This design was run with a modified .lib file in place of the original IHP SG13G2 PDK's. Gate delays, capacitances and power were changed (see the excerpt below), so these are not the results of the original IHP SG13G2. The PDK's .lef, .gds and wire RC files are unchanged.

$ cat src/rtl/jpeg_uart_tx.sv
// Memory-mapped 8N1 UART transmitter with a small byte FIFO; the core stores
// bytes to DATA and polls STATUS or waits on irq_empty.
module jpeg_uart_tx #(
  parameter int CLK_DIV    = 16,
  parameter int FIFO_DEPTH = 8
) (
  input  logic        clock,
  input  logic        nreset,
  input  logic        bus_write,
  input  logic [2:0]  bus_addr,
  input  logic [31:0] bus_wdata,
  output logic [31:0] bus_rdata,
  output logic        txd,
  output logic        irq_empty
);
  localparam int PW = $clog2(FIFO_DEPTH);
  localparam int CW = PW + 1;
  localparam int BW = $clog2(CLK_DIV);
  localparam logic [BW-1:0] BAUD_LOAD = BW'(CLK_DIV - 1);
  localparam logic [CW-1:0] DEPTH_C   = CW'(FIFO_DEPTH);

  typedef enum logic [1:0] {IDLE, START, DATA, STOP} state_t;

  state_t        state;
  logic [BW-1:0] baud;
  logic [2:0]    bitidx;
  logic [7:0]    shift;
  logic [7:0]    mem [FIFO_DEPTH];
  logic [PW-1:0] wptr;
  logic [PW-1:0] rptr;
  logic [CW-1:0] count;
  logic          overflow;

  logic empty;
  logic full;
  logic push;
  logic pop;
  logic accept;
  logic clear_ovf;
  logic [3:0] count_sat;
  logic unused_wdata;

  assign empty     = (count == '0);
  assign full      = (count == DEPTH_C);
  assign push      = bus_write && (bus_addr == 3'd0);
  assign clear_ovf = bus_write && (bus_addr == 3'd4) && bus_wdata[3];
  // The shifter takes a byte when idle, or at the last stop-bit cycle so frames chain without a gap.
  assign pop       = !empty && ((state == IDLE) || ((state == STOP) && (baud == '0)));
  assign accept    = push && (!full || pop);

  always_ff @(posedge clock or negedge nreset) begin
    if (!nreset) begin
      wptr     <= '0;
      rptr     <= '0;
      count    <= '0;
      overflow <= 1'b0;
    end else begin
      if (accept) wptr <= wptr + 1'b1;
      if (pop)    rptr <= rptr + 1'b1;
      if (accept && !pop)      count <= count + 1'b1;
      else if (pop && !accept) count <= count - 1'b1;
      // A dropped byte wins over a clear landing in the same cycle.
      if (push && !accept)     overflow <= 1'b1;
      else if (clear_ovf)      overflow <= 1'b0;
    end
  end

  always_ff @(posedge clock) begin
    if (accept) mem[wptr] <= bus_wdata[7:0];
  end

  always_ff @(posedge clock or negedge nreset) begin
    if (!nreset) begin
      state  <= IDLE;
      baud   <= '0;
      bitidx <= '0;
      shift  <= '0;
      txd    <= 1'b1;
    end else begin
      case (state)
        IDLE: begin
          txd <= 1'b1;
          if (pop) begin
            shift <= mem[rptr];
            baud  <= BAUD_LOAD;
            state <= START;
            txd   <= 1'b0;
          end
        end
        START: begin
          if (baud == '0) begin
            baud   <= BAUD_LOAD;
            bitidx <= '0;
            state  <= DATA;
            txd    <= shift[0];
          end else begin
            baud <= baud - 1'b1;
          end
        end
        DATA: begin
          if (baud == '0) begin
            baud  <= BAUD_LOAD;
            shift <= {1'b0, shift[7:1]};
            if (bitidx == 3'd7) begin
              state <= STOP;
              txd   <= 1'b1;
            end else begin
              bitidx <= bitidx + 1'b1;
              txd    <= shift[1];
            end
          end else begin
            baud <= baud - 1'b1;
          end
        end
        STOP: begin
          if (baud == '0) begin
            if (pop) begin
              shift <= mem[rptr];
              baud  <= BAUD_LOAD;
              state <= START;
              txd   <= 1'b0;
            end else begin
              state <= IDLE;
              txd   <= 1'b1;
            end
          end else begin
            baud <= baud - 1'b1;
          end
        end
        default: begin
          state <= IDLE;
          txd   <= 1'b1;
        end
      endcase
    end
  end

  assign count_sat = (count > CW'(15)) ? 4'hF : 4'(count);

  always_comb begin
    bus_rdata = '0;
    if (bus_addr == 3'd4)
      bus_rdata = {24'd0, count_sat, overflow, (state != IDLE), empty, full};
  end

  assign irq_empty    = empty && (state == IDLE);
  assign unused_wdata = ^bus_wdata[31:8];

endmodule

$ cat config.mk
export PLATFORM = ihp-sg13g2
export DESIGN_NAME = jpeg_uart_tx
export DESIGN_NICKNAME = d
export VERILOG_FILES = /design/src/rtl/jpeg_uart_tx.sv
export SDC_FILE = /design/constraint.sdc
export NUM_CORES = 1
export LEC_CHECK = 0
export ABC_AREA = 1
export CORE_UTILIZATION = 57
export CTS_CLUSTER_DIAMETER = 60
export DETAILED_ROUTE_END_ITERATION = 7
export DONT_BUFFER_PORTS = 1
export LIB_FILES = /design/modified/sg13g2_stdcell_typ_1p20V_25C.lib
export PLACE_DENSITY = 0.76
export REMOVE_ABC_BUFFERS = 1
export SLEW_MARGIN = 20
export SYNTH_ARGS = -nofsm -noshare
export SYNTH_HDL_FRONTEND = slang
export SYNTH_SLANG_ARGS = --single-unit
$ cat constraint.sdc
create_clock -name clock -period 1.2 [get_ports clock]
set_input_delay 0.12 -clock clock [delete_from_list [all_inputs] [get_ports clock]]
set_output_delay 0.12 -clock clock [all_outputs]
set_load 0.005 [all_outputs]
$ cat ihp-sg13g2_excerpts/config.mk
# Excerpt of ihp-sg13g2/config.mk
# The design's config.mk overrides what is set with ?=.
export DONT_USE_CELLS += \
sg13g2_lgcp_1 \
sg13g2_sighold \
sg13g2_slgcp_1 \
sg13g2_dfrbp_2
export CORE_MARGIN ?= 17.5
export PLACE_DENSITY ?= 0.65
export MIN_ROUTING_LAYER    ?= Metal2
export MAX_ROUTING_LAYER    ?= Metal5
$ cat ihp-sg13g2_excerpts/tech.lef
# Excerpt of ihp-sg13g2/lef/sg13g2_tech.lef
LAYER Metal1
  TYPE ROUTING ;
  DIRECTION HORIZONTAL ;
  PITCH 0.42 ;
  WIDTH 0.16 ;
END Metal1
LAYER Metal2
  TYPE ROUTING ;
  DIRECTION VERTICAL ;
  PITCH 0.48 ;
  WIDTH 0.20 ;
END Metal2
LAYER Metal3
  TYPE ROUTING ;
  DIRECTION HORIZONTAL ;
  PITCH 0.42 ;
  WIDTH 0.20 ;
END Metal3
LAYER Metal4
  TYPE ROUTING ;
  DIRECTION VERTICAL ;
  PITCH 0.48 ;
  WIDTH 0.20 ;
END Metal4
LAYER Metal5
  TYPE ROUTING ;
  DIRECTION HORIZONTAL ;
  PITCH 0.42 ;
  WIDTH 0.20 ;
END Metal5
# Excerpt of ihp-sg13g2/lef/sg13g2_stdcell.lef
SITE CoreSite
  CLASS CORE ;
  SIZE 0.48 BY 3.78 ;
END CoreSite
$ cat ihp-sg13g2_excerpts/setRC.tcl
# Excerpt of ihp-sg13g2/setRC.tcl
# kohm/um and pF/um, for estimates until the routed wires are extracted.
set_layer_rc -layer Metal2 -resistance 2.53519E-03 -capacitance 1.69121E-04
set_layer_rc -layer Metal3 -resistance 1.54329E-03 -capacitance 1.82832E-04
set_layer_rc -layer Metal4 -resistance 6.31424E-04 -capacitance 1.66454E-04
set_layer_rc -layer Metal5 -resistance 6.84051E-04 -capacitance 8.57431E-05
set_wire_rc -signal -resistance 2.07259E-03 -capacitance 1.73072E-04
set_wire_rc -clock -resistance 2.48603E-03 -capacitance 1.44812E-04
$ cat ihp-sg13g2_excerpts/modified/cells.lib
/* Modified .lib (not the original IHP SG13G2 values) */
/* An excerpt, not the whole library; the values are the modified ones that the flow read. It holds,
   for a selection of cell families, the type with the most total area after synthesis of the first
   run. Some cells of the worst setup path after synthesis of the first run are included. Some of
   that path's arcs have their delay table, with only the index points near the path's slews and
   loads. Where several tables fit an arc's edges, the slowest sets its delay; tables that set no
   delay on this path are left out. The other tables are samples, cut to their first index points.
   Other cells, attributes and tables are omitted. */
/* /design/modified/sg13g2_stdcell_typ_1p20V_25C.lib (modified) */
library (sg13g2_stdcell_typ_1p20V_25C) {
  delay_model : table_lookup;
  capacitive_load_unit (1,pf);
  leakage_power_unit : "1pW";
  time_unit : "1ns";
  voltage_unit : "1V";
  input_threshold_pct_fall : 50;
  input_threshold_pct_rise : 50;
  nom_voltage : 1.2;
  output_threshold_pct_fall : 50;
  output_threshold_pct_rise : 50;
  slew_lower_threshold_pct_fall : 20;
  slew_lower_threshold_pct_rise : 20;
  slew_upper_threshold_pct_fall : 80;
  slew_upper_threshold_pct_rise : 80;
  power_lut_template (POWER_7x7ds1) {
    variable_1 : input_transition_time;
    variable_2 : total_output_net_capacitance;
  }
  lu_table_template (TIMING_DELAY_7x7ds1) {
    variable_1 : input_net_transition;
    variable_2 : total_output_net_capacitance;
  }
  power_lut_template (passive_POWER_7x1ds1) {
    variable_1 : input_transition_time;
  }
  cell (sg13g2_a21oi_1) {
    area : 9.072;
    cell_leakage_power : 194.611;
    pin (Y) {
      direction : "output";
      function : "!((A1*A2)+B1)";
    }
    pin (A1) {
      direction : "input";
      capacitance : 0.00379754;
    }
    pin (A2) {
      direction : "input";
      capacitance : 0.00384236;
    }
    pin (B1) {
      direction : "input";
      capacitance : 0.00362665;
    }
  }
  cell (sg13g2_a22oi_1) {
    area : 10.8486;
    pin (Y) {
      direction : "output";
      function : "!((A1*A2)+(B1*B2))";
      timing () {
        related_pin : "B2";
        timing_sense : negative_unate;
        timing_type : combinational;
        when : "(A1 * !A2)";
        cell_rise (TIMING_DELAY_7x7ds1) {
          index_1 ("0.0186, 0.0966, 0.174");
          index_2 ("0.001, 0.0234");
          values ( \
            "0.0435004, 0.16135", \
            "0.0682793, 0.192821", \
            "0.0840161, 0.222828" \
          );
        }
      }
    }
    pin (A1) {
      direction : "input";
      capacitance : 0.00391055;
    }
    pin (A2) {
      direction : "input";
      capacitance : 0.00390057;
    }
    pin (B1) {
      direction : "input";
      capacitance : 0.00382772;
    }
    pin (B2) {
      direction : "input";
      capacitance : 0.00379939;
    }
  }
  cell (sg13g2_and2_1) {
    area : 9.072;
    cell_leakage_power : 210.543;
    pin (X) {
      direction : "output";
      function : "(A*B)";
      timing () {
        related_pin : "A";
        timing_sense : positive_unate;
        timing_type : combinational;
        cell_rise (TIMING_DELAY_7x7ds1) {
          index_1 ("0.0186, 0.0966");
          index_2 ("0.001, 0.0234");
          values ( \
            "0.0391155, 0.0796984", \
            "0.0581074, 0.0992645" \
          );
        }
      }
    }
    pin (A) {
      direction : "input";
      capacitance : 0.00272054;
    }
    pin (B) {
      direction : "input";
      capacitance : 0.00271365;
    }
  }
  cell (sg13g2_buf_1) {
    area : 7.2576;
    cell_leakage_power : 148.928;
    pin (X) {
      direction : "output";
      function : "A";
    }
    pin (A) {
      direction : "input";
      capacitance : 0.00294241;
    }
  }
  cell (sg13g2_buf_8) {
    area : 23.5872;
    pin (X) {
      direction : "output";
      function : "A";
      timing () {
        related_pin : "A";
        timing_sense : positive_unate;
        timing_type : combinational;
        cell_rise (TIMING_DELAY_7x7ds1) {
          index_1 ("0.174, 0.3294");
          index_2 ("0.001, 0.1872");
          values ( \
            "0.0721484, 0.118496", \
            "0.0938448, 0.142915" \
          );
        }
      }
    }
    pin (A) {
      direction : "input";
      capacitance : 0.0111355;
    }
  }
  cell (sg13g2_dfrbpq_1) {
    area : 48.9888;
    cell_leakage_power : 633.04;
    pin (Q) {
      direction : "output";
      function : "IQ";
      timing () {
        related_pin : "CLK";
        timing_sense : non_unate;
        timing_type : rising_edge;
        cell_fall (TIMING_DELAY_7x7ds1) {
          index_1 ("0.0186, 0.0966, 0.174");
          index_2 ("0.0234, 0.039");
          values ( \
            "0.188206, 0.219358", \
            "0.222168, 0.253443", \
            "0.244896, 0.276137" \
          );
        }
      }
    }
    pin (CLK) {
      direction : "input";
      capacitance : 0.00301895;
      internal_power () {
        rise_power (passive_POWER_7x1ds1) {
          index_1 ("0.0186, 0.0966");
          values ( \
            "0.00916884, 0.00884821" \
          );
        }
      }
    }
    pin (D) {
      direction : "input";
      capacitance : 0.00154739;
    }
    pin (RESET_B) {
      direction : "input";
      capacitance : 0.00554446;
    }
    ff (IQ,IQN) {
      clear : "RESET_B'";
      clocked_on : "CLK";
      next_state : "D";
    }
  }
  cell (sg13g2_inv_1) {
    area : 5.4432;
    cell_leakage_power : 90.0946;
    pin (Y) {
      direction : "output";
      function : "!(A)";
    }
    pin (A) {
      direction : "input";
      capacitance : 0.00283878;
    }
  }
  cell (sg13g2_inv_4) {
    area : 10.8864;
    pin (Y) {
      direction : "output";
      function : "!(A)";
      timing () {
        related_pin : "A";
        timing_sense : negative_unate;
        timing_type : combinational;
        cell_fall (TIMING_DELAY_7x7ds1) {
          index_1 ("0.0186, 0.0966, 0.174, 0.3294");
          index_2 ("0.001, 0.0936");
          values ( \
            "0.0107346, 0.0475954", \
            "0.021107, 0.0776668", \
            "0.0263564, 0.100074", \
            "0.0329042, 0.13362" \
          );
        }
      }
    }
    pin (A) {
      direction : "input";
      capacitance : 0.0111089;
    }
  }
  cell (sg13g2_mux2_1) {
    area : 18.144;
    cell_leakage_power : 315.314;
    pin (X) {
      direction : "output";
      function : "(!S*A0)+(S*A1)";
      timing () {
        related_pin : "S";
        timing_sense : negative_unate;
        timing_type : combinational;
        when : "(A0 * !A1)";
        cell_fall (TIMING_DELAY_7x7ds1) {
          index_1 ("0.0186, 0.0966, 0.174");
          index_2 ("0.001, 0.0234, 0.039");
          values ( \
            "0.0845503, 0.124857, 0.146895", \
            "0.104915, 0.145178, 0.16729", \
            "0.117892, 0.158083, 0.180286" \
          );
        }
      }
    }
    pin (A0) {
      direction : "input";
      capacitance : 0.00319763;
    }
    pin (A1) {
      direction : "input";
      capacitance : 0.0033173;
    }
    pin (S) {
      direction : "input";
      capacitance : 0.00580786;
    }
  }
  cell (sg13g2_nand2_1) {
    area : 7.2576;
    cell_leakage_power : 115.369;
    pin (Y) {
      direction : "output";
      function : "!(A*B)";
      internal_power () {
        related_pin : "B";
        rise_power (POWER_7x7ds1) {
          index_1 ("0.0186, 0.0966");
          index_2 ("0.001, 0.0234");
          values ( \
            "0.00159206, 0.00171248", \
            "0.00146756, 0.00160138" \
          );
        }
      }
    }
    pin (A) {
      direction : "input";
      capacitance : 0.00279935;
    }
    pin (B) {
      direction : "input";
      capacitance : 0.00288878;
    }
  }
  cell (sg13g2_nand3_1) {
    area : 9.072;
    pin (Y) {
      direction : "output";
      function : "!(A*B*C)";
      timing () {
        related_pin : "A";
        timing_sense : negative_unate;
        timing_type : combinational;
        cell_fall (TIMING_DELAY_7x7ds1) {
          index_1 ("0.0186, 0.0966");
          index_2 ("0.001, 0.0234");
          values ( \
            "0.0390973, 0.160416", \
            "0.0617843, 0.193202" \
          );
        }
      }
    }
    pin (A) {
      direction : "input";
      capacitance : 0.00279338;
    }
    pin (B) {
      direction : "input";
      capacitance : 0.00291921;
    }
    pin (C) {
      direction : "input";
      capacitance : 0.00288979;
    }
  }
  cell (sg13g2_nor2_1) {
    area : 7.2576;
    cell_leakage_power : 126.044;
    pin (Y) {
      direction : "output";
      function : "!(A+B)";
    }
    pin (A) {
      direction : "input";
      capacitance : 0.00431777;
    }
    pin (B) {
      direction : "input";
      capacitance : 0.00414507;
    }
  }
  cell (sg13g2_nor2_2) {
    area : 10.8864;
    pin (Y) {
      direction : "output";
      function : "!(A+B)";
      timing () {
        related_pin : "B";
        timing_sense : negative_unate;
        timing_type : combinational;
        cell_fall (TIMING_DELAY_7x7ds1) {
          index_1 ("0.0186, 0.0966");
          index_2 ("0.001, 0.0234, 0.039");
          values ( \
            "0.0140275, 0.0338034, 0.046189", \
            "0.0274296, 0.0618054, 0.0777024" \
          );
        }
      }
    }
    pin (A) {
      direction : "input";
      capacitance : 0.00824071;
    }
    pin (B) {
      direction : "input";
      capacitance : 0.00795813;
    }
  }
  cell (sg13g2_o21ai_1) {
    area : 9.072;
    cell_leakage_power : 246.948;
    pin (Y) {
      direction : "output";
      function : "!((A1+A2)*B1)";
      timing () {
        related_pin : "A1";
        timing_sense : negative_unate;
        timing_type : combinational;
        cell_rise (TIMING_DELAY_7x7ds1) {
          index_1 ("0.0186, 0.0966, 0.174");
          index_2 ("0.001, 0.0234");
          values ( \
            "0.0621626, 0.207973", \
            "0.0886739, 0.23811", \
            "0.105912, 0.263901" \
          );
        }
      }
      internal_power () {
        related_pin : "B1";
        rise_power (POWER_7x7ds1) {
          index_1 ("0.0186, 0.0966, 0.174");
          index_2 ("0.001, 0.0234");
          values ( \
            "0.00248564, 0.00323941", \
            "0.00226054, 0.00289299", \
            "0.00247817, 0.00268068" \
          );
        }
      }
    }
    pin (A1) {
      direction : "input";
      capacitance : 0.00397843;
    }
    pin (A2) {
      direction : "input";
      capacitance : 0.00394191;
    }
    pin (B1) {
      direction : "input";
      capacitance : 0.00378736;
    }
  }
  cell (sg13g2_tiehi) {
    area : 7.2576;
    cell_leakage_power : 90.5831;
    pin (L_HI) {
      direction : "output";
      function : "1";
    }
  }
  cell (sg13g2_xnor2_1) {
    area : 14.5152;
    cell_leakage_power : 294.098;
    pin (Y) {
      direction : "output";
      function : "!(A^B)";
      timing () {
        related_pin : "A";
        timing_sense : non_unate;
        timing_type : combinational;
        cell_rise (TIMING_DELAY_7x7ds1) {
          index_1 ("0.0186, 0.0966");
          index_2 ("0.001, 0.0234, 0.039");
          values ( \
            "0.0402531, 0.137947, 0.204497", \
            "0.060634, 0.161751, 0.22857" \
          );
        }
      }
    }
    pin (A) {
      direction : "input";
      capacitance : 0.00697102;
    }
    pin (B) {
      direction : "input";
      capacitance : 0.0063095;
    }
  }
}
Results with the modified .lib:
Use of the excerpt's cells after synthesis of the first run

Instances and area:

| library cell                  | count | area (um^2) |
|---|---|---|
| dfrbpq_1                      | 93    | 4556.0 |
| o21ai_1                       | 87    | 789.3 |
| nand2_1                       | 90    | 653.2 |
| nor2_1                        | 45    | 326.6 |
| inv_1                         | 49    | 266.7 |
| a21oi_1                       | 29    | 263.1 |
| buf_1                         | 35    | 254.0 |
| nand3_1                       | 18    | 163.3 |
| nor2_2                        | 10    | 108.9 |
| a22oi_1                       | 10    | 108.5 |
| xnor2_1                       | 7     | 101.6 |
| and2_1                        | 6     | 54.4 |
| mux2_1                        | 3     | 54.4 |
| buf_8                         | 1     | 23.6 |
| inv_4                         | 1     | 10.9 |
| tiehi                         | 1     | 7.3 |
| types not in the excerpt (16) | 61    | 707.6 |
| total                         | 546   | 8449.3 |

Slew, load and delay along the worst setup path after synthesis of the first run

OpenSTA, ideal clock, no wires.

Path kind: register to register
Clock arrival at the launching flip-flop: 0.0000 ns

Arcs:

| library cell | pins   | edge in and out | input slew (ns) | load capacitance (pF) | arc delay (ns) | arrival at the output (ns) |
|---|---|---|---|---|---|---|
| dfrbpq_1     | CLK->Q | rise->fall      | 0.0000          | 0.0235                | 0.1803         | 0.1803 |
| nor2_2       | A->Y   | fall->rise      | 0.0711          | 0.0122                | 0.0646         | 0.2449 |
| nand3_1      | A->Y   | rise->fall      | 0.0522          | 0.0046                | 0.0691         | 0.3140 |
| buf_4        | A->X   | fall->fall      | 0.0604          | 0.0229                | 0.0596         | 0.3736 |
| nor2b_2      | A->Y   | fall->rise      | 0.0205          | 0.0151                | 0.0520         | 0.4257 |
| nor2_2       | B->Y   | rise->fall      | 0.0571          | 0.0289                | 0.0526         | 0.4783 |
| nor2_2       | B->Y   | fall->rise      | 0.0586          | 0.0351                | 0.1075         | 0.5857 |
| inv_4        | A->Y   | rise->fall      | 0.1153          | 0.0198                | 0.0347         | 0.6204 |
| a22oi_1      | B2->Y  | fall->rise      | 0.0244          | 0.0228                | 0.1606         | 0.7810 |
| buf_8        | A->X   | rise->rise      | 0.2021          | 0.0609                | 0.0911         | 0.8722 |
| mux2_1       | S->X   | rise->fall      | 0.0308          | 0.0016                | 0.0887         | 0.9609 |

Data arrival time: 0.9609 ns
Data required time: 1.0943 ns
Setup slack: 0.1333 ns

Results with the modified .lib:
==> results of run 1 <==
[per-stage QoR]
step | hold slack, ps | total power [uW] | cell area (sq um) | worst slack, ps | TNS [ps]
after floorplan | 207 | 5820 | 8610 | -207 | -6540
after global placement | 222 | 6060 | 8930 | 40.8 | 0
after detailed placement | 222 | 6140 | 8930 | -14.0 | -73.4
after CTS | 4.31 | 8190 | 9380 | 25.3 | 0
after global routing | 41.5 | 8600 | 9570 | -33.9 | -282
final | 55.4 | 8200 | 9570 | 51.8 | 0
[synth_stat cells]
cell type   n  share of area, %
dfrbpq_1   93                54
nand2_1    90               7.7
o21ai_1    87               9.3
inv_1      49               3.2
nor2_1     45               3.9
buf_1      35               3.0
a21oi_1    29               3.1
nand3_1    18               1.9
a22oi_1    10               1.3
nor2_2     10               1.3
buf_2       9              0.97
nor3_1      9              0.97
a221oi_1    7               1.2
buf_4       7               1.2
xnor2_1     7               1.2
and2_1      6              0.64
nor2b_1     5              0.54
nand2_2     4              0.52
nor2b_2     4              0.60
a21oi_2     3              0.52
mux2_1      3              0.64
nand2b_1    3              0.32
nand4_1     3              0.39
xor2_1      2              0.34
and3_1      1              0.15
buf_8       1              0.28
inv_2       1             0.086
inv_4       1              0.13
mux2_2      1              0.24
nor4_2      1              0.26
tiehi       1             0.086
tielo       1             0.086
[area by class of cell]
class	count	area [sq um]
timing repair buffer	65	521
fill	720	4660
multi-input combinational	348	3140
inverter	51	288
tie	88	639
clock buffer	20	419
sequential	93	4560
[logic make-up after synthesis]
| logic type | Yosys count |
|---|---|
| buf+inv | 103 |
| mux | 4 |
| simple gates | 199 |
| xor+xnor | 9 |
| compound gates | 136 |
| other cells | 2 |
| flops | 93 |
[worst max-delay path by stage]
| stage | start | to | slack (ps) |
|---|---|---|---|
| 2_1_floorplan | baud[0]$_DFF_PN0_ | shift[1]$_DFFE_PN0P_ | -210 |
| 3_3_place_gp | baud[0]$_DFF_PN0_ | mem[7][5]$_DFFE_PP_ | 40 |
| 3_5_place_dp | baud[0]$_DFF_PN0_ | mem[7][1]$_DFFE_PP_ | -10 |
| 4_1_cts | baud[0]$_DFF_PN0_ | mem[1][5]$_DFFE_PP_ | 30 |
| 5_1_grt | baud[1]$_DFF_PN0_ | mem[7][4]$_DFFE_PP_ | -30 |
| 6_report | baud[1]$_DFF_PN0_ | mem[7][4]$_DFFE_PP_ | 50 |
[power by group]
part | total (uW) | internal [uW] | switching [uW]
clock network | 2010 | 1190 | 820
registers | 4920 | 4560 | 359
logic | 1270 | 537 | 732
total | 8200 | 6290 | 1910
[placed cells by master, fill, tap and decap left out, types with 4 or more instances in the layout]
cell and instances:
tielo 24, buf_2 11, nand3_1 18, tiehi 64, nor3_1 9, buf_8 16, a22oi_1 10, o21ai_1 87
nand2_1 89, a221oi_1 7, a21oi_1 29, nand2_2 5, nor2b_1 4, buf_1 53, nor2_2 10, nor2_1 45
and2_1 6, dfrbpq_1 91, nor2b_2 5, inv_1 47, xnor2_1 7
[worst register-to-register path: stages (launching register included)]
cell	delay, ps
dfrbpq_2	170
nor2_2	60
nand3_1	70
buf_2	60
nor2b_2	60
nor2_2	60
nand2_2	30
nand2_2	90
nor2_2	100
nand3_1	90
buf_1	60
buf_1	90
o21ai_1	90
[sequential cells by signal, summed over array words and instances (netlist names)]
name      count
mem          64
count         4
bitidx        3
overflow      1
state         2
shift         8
baud          4
wptr          3
rptr          3
txd           1
[per-layer routing]
layer	global-route usage [%]	vias to the layer above	part of all wire, %
Metal1	-	1990	-
Metal4	0.0371	0	4.4
Metal3	12.8	98	44
Metal2	21.0	1720	51
Metal5	0	-	0
[what timing repair did]
item | 4_1_cts | 5_1_grt
hold endpoints to repair | 0 | 18
endpoints found under the setup margin | 25 | 44
setup buffers | 3 | 16
gates resized for setup | 2 | 8
hold buffers | 0 | 3
pin swaps | 1 | 8
gates cloned | 0 | 0
==> impl_metrics.sql, run 1 <==
INSERT INTO impl_metrics (metric_group, metric, value, unit) VALUES
('critical_path', 'critical_path.reg2reg.endpoint', 'mem[7][4]$_DFFE_PP_', ''),
('floorplanning', 'die_width', '157', 'um'),
('sta', 'setup_viol', '0', ''),
('sta', 'timing_max_transition_violations_final', '0', ''),
('clock_network', 'cts_tree', 'done', ''),
('final_layout', 'fin_util', '67.2', '%'),
('logic_synthesis', 'synth_simple_gate_area_share', '19.2', '%'),
('critical_path', 'cp_max_fo', '8', ''),
('critical_path', 'reg2reg_setup_slack', '50', 'ps'),
('floorplanning', 'rows', '31', ''),
('routing', 'routed-wl-metal4', '647', 'um'),
('min_path', 'hold_class', 'input pin to register', ''),
('logic_synthesis', 'netlist_instances', '546', ''),
('clock_network', 'clkSinkCount', '93', ''),
('global_routing', 'grt_pass1_vias', '3790', ''),
('logic_synthesis', 'ys_ff_latch', '93', ''),
('critical_path', 'cp_top_family', 'simple AND/OR/NAND/NOR gates', ''),
('clock_network', 'cts_root_buf', 'buf_4', ''),
('sta', 'finalHoldViolations', '0', ''),
('critical_path', 'critPathMaxStageDelay', '170', 'ps'),
('outcome', 'run_status', 'finished, violations left', ''),
('logic_synthesis', 'yosysWarnings', '1', ''),
('routing', 'wirelength', '14800', 'um'),
('global_routing', 'grt_first_pass_wirelength', '23300', 'um'),
('routing', 'vias', '3808', ''),
('min_path', 'min_delay_worst_endpoint', 'overflow$_DFFE_PN0P_', ''),
('final_layout', 'design.final.nets', '702', ''),
('critical_path', 'crit_path_start_kind', 'register', ''),
('routing', 'drcViolationCount', '0', ''),
('min_path', 'holdCritStartpoint', 'bus_addr[2]', ''),
('critical_path', 'critical_path_cell_count', '12', ''),
('global_routing', 'grt_overflow', '0', ''),
('logic_synthesis', 'synth_mux_area_share', '0.880', '%'),
('floorplanning', 'floorplan.die.height', '157', 'um'),
('floorplanning', 'dieArea', '24600', 'sq um'),
('sta', 'max_fanout_violation_count', '2', ''),
('final_layout', 'syn_to_final_growth', '13.2', '%'),
('critical_path', 'cp_common_cell', 'nor2_2', ''),
('critical_path', 'worst-endpoint-arrival', '1250', 'ps'),
('routing', 'routed-wl-metal3', '6540', 'um'),
('clock_network', 'cts-buffers-inserted', '17', ''),
('routing', 'via_per_inst', '5.73', ''),
('final_layout', 'diodes', '0', ''),
('clock_network', 'clock_buffer_depth', '2', ''),
('logic_synthesis', 'synth-xor-area-share', '1.55', '%'),
('logic_synthesis', 'synth_compound_area_share', '15.5', '%'),
('routing', 'average_detailed_routed_wire_length_per_instance', '22.3', 'um'),
('final_layout', 'post_layout_instance_count_excluding_filler_cells', '665', ''),
('floorplanning', 'initial_core_util', '59.4', '%'),
('placement', 'place.gp.congestion', '0.462', ''),
('routing', 'wl_metal2', '7630', 'um'),
('critical_path', 'timing.setup.critical_path_class', 'register to register', ''),
('placement', 'placement.io_buffers', '0', ''),
('critical_path', 'ff2ff_path_depth', '12', ''),
('sta', 'slew-limit-headroom', '86.7', '%'),
('power', 'vdd.ir_drop.worst', '0.0277', 'V'),
('power', 'leakage', '0.506', 'uW'),
('floorplanning', 'tap-cell-count', '0', ''),
('placement', 'dpl.hpwl', '11000', 'um'),
('global_routing', 'grt_antenna_before_repair', '0', ''),
('logic_synthesis', 'syn_area', '8450', 'sq um'),
('floorplanning', 'fp.coreArea', '14200', 'sq um'),
('critical_path', 'reg2reg_launch_point', 'baud[1]$_DFF_PN0_', ''),
('global_routing', 'globalRouteTotalUtil', '8.22', '%'),
('logic_synthesis', 'unique_cell_type_count_in_the_yosys_netlist', '32', ''),
('final_layout', 'final_layout_size_suffix_gt1_share', '9.02', '%'),
('sta', 'max_slew.worst_pin.slew', '334', 'ps'),
('critical_path', 'endpoint_kind', 'register', ''),
('sta', 'clock-skew-final', '6.36', 'ps'),
('sta', 'setup_repair_after_global_routing_missed_its_margin', 'yes', ''),
('outcome', 'violated_checks', 'max-fanout violations', '');
Power figures use the tool's default switching activity.
==> run 2, diff against run 1 <==
--- a/config.mk
+++ b/config.mk
@@ -7,6 +7,7 @@
 export LEC_CHECK = 0
 export ABC_AREA = 1
 export CORE_UTILIZATION = 57
+export CTS_BUF_LIST = sg13g2_buf_8
 export CTS_CLUSTER_DIAMETER = 60
 export DETAILED_ROUTE_END_ITERATION = 7
 export DONT_BUFFER_PORTS = 1
Results with the modified .lib:
==> impl_metrics.sql, run 2 (same netlist as run 1, synthesis figures left out) <==
INSERT INTO impl_metrics (metric_group, metric, value, unit) VALUES
('outcome', 'run_status', 'finished, violations left', ''),
('outcome', 'violated_checks', 'max-fanout violations', ''),
('sta', 'timing_max_transition_violations_final', '0', ''),
('global_routing', 'grt_pass1_vias', '3790', ''),
('critical_path', 'cp.required', '1220', 'ps'),
('global_routing', 'grt_overflow', '0', ''),
('power', 'fin_total_pwr', '8180', 'uW'),
('floorplanning', 'dieArea', '24600', 'sq um'),
('floorplanning', 'rows', '31', ''),
('clock_network', 'clk_transition_reported_paths', '20', 'ps'),
('sta', 'max_slew.worst_pin.slew', '187', 'ps'),
('critical_path', 'worst-endpoint-arrival', '1160', 'ps'),
('routing', 'via_per_inst', '5.72', ''),
('floorplanning', 'die_width', '157', 'um'),
('global_routing', 'globalRouteTotalUtil', '8.22', '%'),
('clock_network', 'worst_skew_pair.late_latency', '140', 'ps'),
('final_layout', 'mostFrequentLayoutCell', 'dfrbpq_1', ''),
('clock_network', 'clock_buffer_depth', '2', ''),
('global_routing', 'grt_start_max_net_pins', '30', ''),
('floorplanning', 'fp.coreArea', '14200', 'sq um'),
('critical_path', 'critPathSlowestCell', 'dfrbpq_2', ''),
('sta', 'fmax', '876', 'MHz'),
('final_layout', 'diodes', '0', ''),
('sta', 'max_fanout_violation_count', '1', ''),
('critical_path', 'timing.setup.critical_path_class', 'register to register', ''),
('placement', 'placement.setup.worst_slack', '-14.0', 'ps'),
('routing', 'antenna_violating_nets_post_route', '0', ''),
('clock_network', 'cts-buffers-inserted', '17', ''),
('clock_network', 'cts_tree', 'done', ''),
('final_layout', 'largest-register', 'mem', ''),
('critical_path', 'reg2reg_setup_slack', '60', 'ps'),
('sta', 'clock-skew-final', '6.73', 'ps'),
('routing', 'first_pass_iters', '4', ''),
('sta', 'final_min_period_over_clock_period', '95.1', '%'),
('global_routing', 'grt_antenna_before_repair', '0', ''),
('final_layout', 'reg_top3', 'mem: 64 flops, shift: 8 flops', ''),
('routing', 'drcViolationCount', '0', ''),
('clock_network', 'clkSinkCount', '93', ''),
('critical_path', 'cp_common_cell', 'nor2_2', ''),
('routing', 'drt-initial-drc-count', '237', ''),
('critical_path', 'worstPathCellList', 'nor2_2 -> nand3_1 -> buf_2 -> nor2b_2 -> nor2_2 -> nand2_2 -> nand2_2 -> nor2_2 -> nand3_1 -> buf_1 -> o21ai_1', ''),
('floorplanning', 'initial_core_util', '59.4', '%'),
('placement', 'placement.io_buffers', '0', ''),
('floorplanning', 'tap-cell-count', '0', ''),
('sta', 'slew-limit-headroom', '92.6', '%'),
('final_layout', 'largest_reg_flops', '64', ''),
('critical_path', 'critPathMaxStageDelay', '180', 'ps'),
('critical_path', 'cp_max_fo', '8', ''),
('power', 'vdd.ir_drop.worst', '0.0266', 'V'),
('critical_path', 'endpoint_kind', 'register', ''),
('power', 'power-per-cell-area', '861', 'nW/um^2'),
('run', 'maxCapViolCount', '0', ''),
('power', 'leakage', '0.511', 'uW'),
('final_layout', 'commonest_cells_after_routing_fill_and_taps_aside', 'dfrbpq_1 (91), nand2_1 (89), o21ai_1 (87), tiehi (64), buf_1 (52)', ''),
('sta', 'setup_repair_after_global_routing_missed_its_margin', 'yes', ''),
('clock_network', 'h-tree-depth', '4', ''),
('floorplanning', 'floorplan.die.height', '157', 'um'),
('placement', 'placement.cell_area', '8930', 'sq um'),
('placement', 'dpl.hpwl', '11000', 'um'),
('floorplanning', 'top_level_ports', '72', ''),
('final_layout', 'syn_to_final_growth', '12.5', '%'),
('min_path', 'hold_class', 'input pin to async pin', ''),
('final_layout', 'design.final.nets', '698', ''),
('sta', 'finalHoldViolations', '0', ''),
('clock_network', 'cts_root_buf', 'buf_8', ''),
('placement', 'place.gp.congestion', '0.462', ''),
('sta', 'setup_ws', '58.6', 'ps'),
('global_routing', 'grt_first_pass_wirelength', '23200', 'um'),
('sta', 'min_clock_period_post_route', '1140', 'ps'),
('routing', 'average_detailed_routed_wire_length_per_instance', '22.3', 'um'),
('sta', 'hold_ws', '72.3', 'ps'),
('routing', 'wirelength', '14700', 'um'),
('sta', 'setup_viol', '0', ''),
('final_layout', 'final_layout_size_suffix_gt1_share', '8.62', '%'),
('final_layout', 'fin_area', '9510', 'sq um'),
('routing', 'vias', '3779', ''),
('critical_path', 'crit_path_start_kind', 'register', ''),
('sta', 'fin_tns_setup', '0', 'ps');
## run 2: cell types whose count changed in the layout (fill, tap and decap cells not counted), sizes merged
cell         change
inv              +3
dlygate4sd3      -3
buf              -4
## run 2: final timing paths
check	from	depth (start not counted)	end
hold / removal	nreset	0	count[3]$_DFFE_PN0P_
hold reg to reg	bitidx[1]$_DFFE_PN0P_	2	bitidx[1]$_DFFE_PN0P_
setup reg to reg	baud[0]$_DFF_PN0_	11	mem[7][1]$_DFFE_PP_
min in group clock	bus_addr[2]	3	overflow$_DFFE_PN0P_
setup / recovery	baud[0]$_DFF_PN0_	11	mem[7][1]$_DFFE_PP_
max in group asynchronous	nreset	0	state[0]$_DFFE_PN0P_
## run 2: per-stage QoR
| stage | std cells | utilization [%] |
|---|---|---|
| floorplan | 580 | - |
| global placement | 623 | 62.8 |
| detailed placement | 623 | 62.8 |
| CTS | 646 | 65.9 |
| global route | 661 | 66.8 |
| finish | 661 | 66.8 |
## run 2: layout make-up
cell class / instances / area (sq um)
clock buffers: 17 / 401
clock inverters: 3 / 16.3
fillers: 720 / 4720
inverters: 51 / 288
multi-input cells: 348 / 3140
flip-flops and latches: 93 / 4560
tie cells: 88 / 639
repair buffers: 61 / 464
## run 2: where the power goes
group	switching, uW	total (uW)	internal, uW
registers	358	4920	4570
clock network	825	2020	1190
logic	714	1240	531
total	1900	8180	6290
## run 2: layer usage
layer   part of all wire (%)  vias to the layer above  GRT usage (%)  wire (um)
Metal5                     0                        -              0          0
Metal4                   4.8                        0         0.0371        703
Metal3                    44                      103           12.8       6480
Metal2                    51                     1694           20.9       7540
Metal1                     -                     1982              -          -
## run 2: repair_timing
action / in CTS / in global routing
hold buffers: 0 / 0
pin swaps: 1 / 8
endpoints found under the setup margin: 25 / 64
setup buffers: 3 / 16
resized for setup: 1 / 9
## run 2: worst max-delay path, delay by kind of cell, from the launching register on
| family | cells | cell delay [ps] |
|---|---|---|
| buffers and inverters | 2 | 180 |
| AND/OR/NAND/NOR | 8 | 570 |
| flip-flops | 1 | 180 |
| AO/OA/AOI/OAI | 1 | 90 |
==> run 3, diff against run 2 <==
==> constraint.sdc (replaced) <==
create_clock -name clock -period 1.2 [get_ports clock]
set_input_delay 0 -clock clock [delete_from_list [all_inputs] [get_ports clock]]
set_output_delay 0 -clock clock [all_outputs]
set_load 0.005 [all_outputs]
Results with the modified .lib:
==> impl_metrics.sql, run 3 (same netlist as run 1, synthesis figures left out) <==
INSERT INTO impl_metrics (metric_group, metric, value, unit) VALUES
('outcome', 'run_status', 'finished, violations left', ''),
('outcome', 'violated_checks', 'max-fanout violations', ''),
('final_layout', 'reg_top3', 'mem: 64 flops, shift: 8 flops', ''),
('clock_network', 'clock_buffer_depth', '2', ''),
('global_routing', 'grt_first_pass_wirelength', '23200', 'um'),
('floorplanning', 'fp.coreArea', '14200', 'sq um'),
('routing', 'drt-initial-drc-count', '169', ''),
('routing', 'first_pass_iters', '4', ''),
('critical_path', 'worstSetupStartpoint', 'baud[0]$_DFF_PN0_', ''),
('floorplanning', 'initial_core_util', '59.4', '%'),
('final_layout', 'diodes', '0', ''),
('global_routing', 'grt_start_max_net_pins', '30', ''),
('routing', 'routed-wl-metal3', '6530', 'um'),
('run', 'maxCapViolCount', '0', ''),
('final_layout', 'design.final.nets', '699', ''),
('sta', 'timing_max_transition_violations_final', '0', ''),
('sta', 'clock-skew-final', '9.64', 'ps'),
('power', 'p_sw_share', '23.5', '%'),
('placement', 'place.gp.congestion', '0.461', ''),
('placement', 'placement.io_buffers', '0', ''),
('sta', 'min_clock_period_post_route', '1130', 'ps'),
('final_layout', 'commonest_cells_after_routing_fill_and_taps_aside', 'dfrbpq_1 (91), nand2_1 (89), o21ai_1 (87), tiehi (64), inv_1 (52)', ''),
('final_layout', 'mostFrequentLayoutCell', 'dfrbpq_1', ''),
('final_layout', 'largest-register', 'mem', ''),
('clock_network', 'worst_skew_pair.late_latency', '150', 'ps'),
('floorplanning', 'rows', '31', ''),
('routing', 'via_per_inst', '5.74', ''),
('critical_path', 'timing.setup.critical_path_class', 'register to register', ''),
('min_path', 'hold_class', 'input pin to register', ''),
('final_layout', 'final_layout_size_suffix_gt1_share', '9.21', '%'),
('routing', 'drcViolationCount', '0', ''),
('placement', 'placed_cells_incl_taps', '623', ''),
('clock_network', 'clk_transition_reported_paths', '20', 'ps'),
('power', 'pwr-share-clk', '24.7', '%'),
('sta', 'finalHoldViolations', '0', ''),
('critical_path', 'crit_path_start_kind', 'register', ''),
('critical_path', 'cp_max_fo', '8', ''),
('floorplanning', 'die_width', '157', 'um'),
('power', 'leakage', '0.511', 'uW'),
('clock_network', 'clkSinkCount', '93', ''),
('clock_network', 'cts_root_buf', 'buf_8', ''),
('power', 'seq_power_share', '60.0', '%'),
('global_routing', 'grt_pass1_vias', '3789', ''),
('critical_path', 'worst-endpoint-arrival', '1160', 'ps'),
('sta', 'final_min_period_over_clock_period', '94.1', '%'),
('placement', 'dpl.hpwl', '10800', 'um'),
('final_layout', 'fin_util', '67.1', '%'),
('routing', 'wl_metal2', '7470', 'um'),
('power', 'p_comb_share', '15.3', '%'),
('critical_path', 'reg2reg_launch_point', 'baud[0]$_DFF_PN0_', ''),
('min_path', 'holdCritStartpoint', 'bus_wdata[3]', ''),
('clock_network', 'cts_tree', 'done', ''),
('floorplanning', 'dieArea', '24600', 'sq um'),
('final_layout', 'post_layout_instance_count_excluding_filler_cells', '662', ''),
('global_routing', 'grt_antenna_before_repair', '0', ''),
('final_layout', 'nFillCells', '721', ''),
('floorplanning', 'tap-cell-count', '0', ''),
('routing', 'average_detailed_routed_wire_length_per_instance', '22.2', 'um'),
('power', 'power-per-cell-area', '861', 'nW/um^2'),
('critical_path', 'cp.required', '1230', 'ps'),
('floorplanning', 'floorplan.die.height', '157', 'um'),
('global_routing', 'globalRouteTotalUtil', '8.30', '%'),
('sta', 'slew-limit-headroom', '91.6', '%'),
('routing', 'vias', '3798', ''),
('sta', 'max_slew.worst_pin.slew', '210', 'ps'),
('routing', 'wirelength', '14700', 'um'),
('power', 'vdd.ir_drop.worst', '0.0400', 'V'),
('clock_network', 'cts-buffers-inserted', '17', ''),
('final_layout', 'fin_area', '9550', 'sq um'),
('clock_network', 'h-tree-depth', '4', ''),
('routing', 'routed-wl-metal4', '723', 'um'),
('sta', 'max_fanout_violation_count', '1', ''),
('final_layout', 'syn_to_final_growth', '13.0', '%'),
('floorplanning', 'top_level_ports', '72', ''),
('power', 'netSwitchingPower', '1940', 'uW'),
('power', 'internal-power', '6280', 'uW'),
('global_routing', 'grt_overflow', '0', ''),
('final_layout', 'largest_reg_flops', '64', ''),
('routing', 'antenna_violating_nets_post_route', '0', ''),
('sta', 'setup_viol', '0', ''),
('sta', 'fmax', '885', 'MHz'),
('placement', 'placement.cell_area', '8940', 'sq um'),
('critical_path', 'endpoint_kind', 'register', '');
-- run 3: cell type report --
cell class,count,area (sq um),area share [%]
clock buffers,17,401,4.20
inverters,51,285,2.98
clock inverters,3,16.3,0.171
flip-flops and latches,93,4560,47.7
tie cells,88,639,6.69
multi-input cells,348,3140,32.9
repair buffers,62,512,5.36
-- run 3: worst paths after layout --
path                            cells after the start                     to  slack, ps
worst min-delay path                                3   overflow$_DFFE_PN0P_         30
worst max-delay path                               11    mem[5][5]$_DFFE_PP_         70
worst max register to register                     11    mem[5][5]$_DFFE_PP_         70
min in group asynchronous                           2   shift[3]$_DFFE_PN0P_        320
max in group asynchronous                           3  bitidx[1]$_DFFE_PN0P_        690
worst min register to register                      1   shift[3]$_DFFE_PN0P_        260
-- run 3: stage by stage --
| step | hold WS [ps] | setup TNS, ps | power [uW] | setup slack, ps |
|---|---|---|---|---|
| floorplan | 87.3 | -6540 | 5820 | -207 |
| global placement | 103 | 0 | 6070 | 40.9 |
| detailed placement | 98.8 | 0 | 6150 | 8.33 |
| CTS | 22.6 | 0 | 8220 | 0.783 |
| global route | 6.03 | -64.3 | 8600 | -18.4 |
| finish | 30.9 | 0 | 8220 | 70.4 |
-- run 3: metal layers --
metal   vias to the layer above  GRT usage [%]  part of all wire (%)
Metal1                     1992              -                     -
Metal2                     1706           20.6                    51
Metal3                      100           13.2                    44
Metal4                        0          0.204                   4.9
Metal5                        -              0                     0
-- run 3: power groups by stage --
stage | clock, uW | sequential [uW] | combinational, uW
CTS | 2060 | 4930 | 1230
global placement | 0 | 4920 | 1150
detailed placement | 0 | 4940 | 1210
floorplan | 0 | 4850 | 970
global route | 2170 | 5010 | 1420
finish | 2030 | 4940 | 1260
-- run 3: critical path, cell delays in order, from the launching register on --
cell      delay, ps
dfrbpq_2        180
nor2_2           60
nand3_1         120
nor2b_2          80
nor2_2           50
nand2_2          30
nand2_2          80
nor2_2           80
buf_2            60
nand2_2          50
buf_1           110
o21ai_1         100
-- run 3: what timing repair did --
item,4_1_cts,5_1_grt
hold buffers,3,0
resized for setup,0,9
endpoints found under the hold margin,30,0
setup buffers,0,11
setup endpoints to repair,0,51
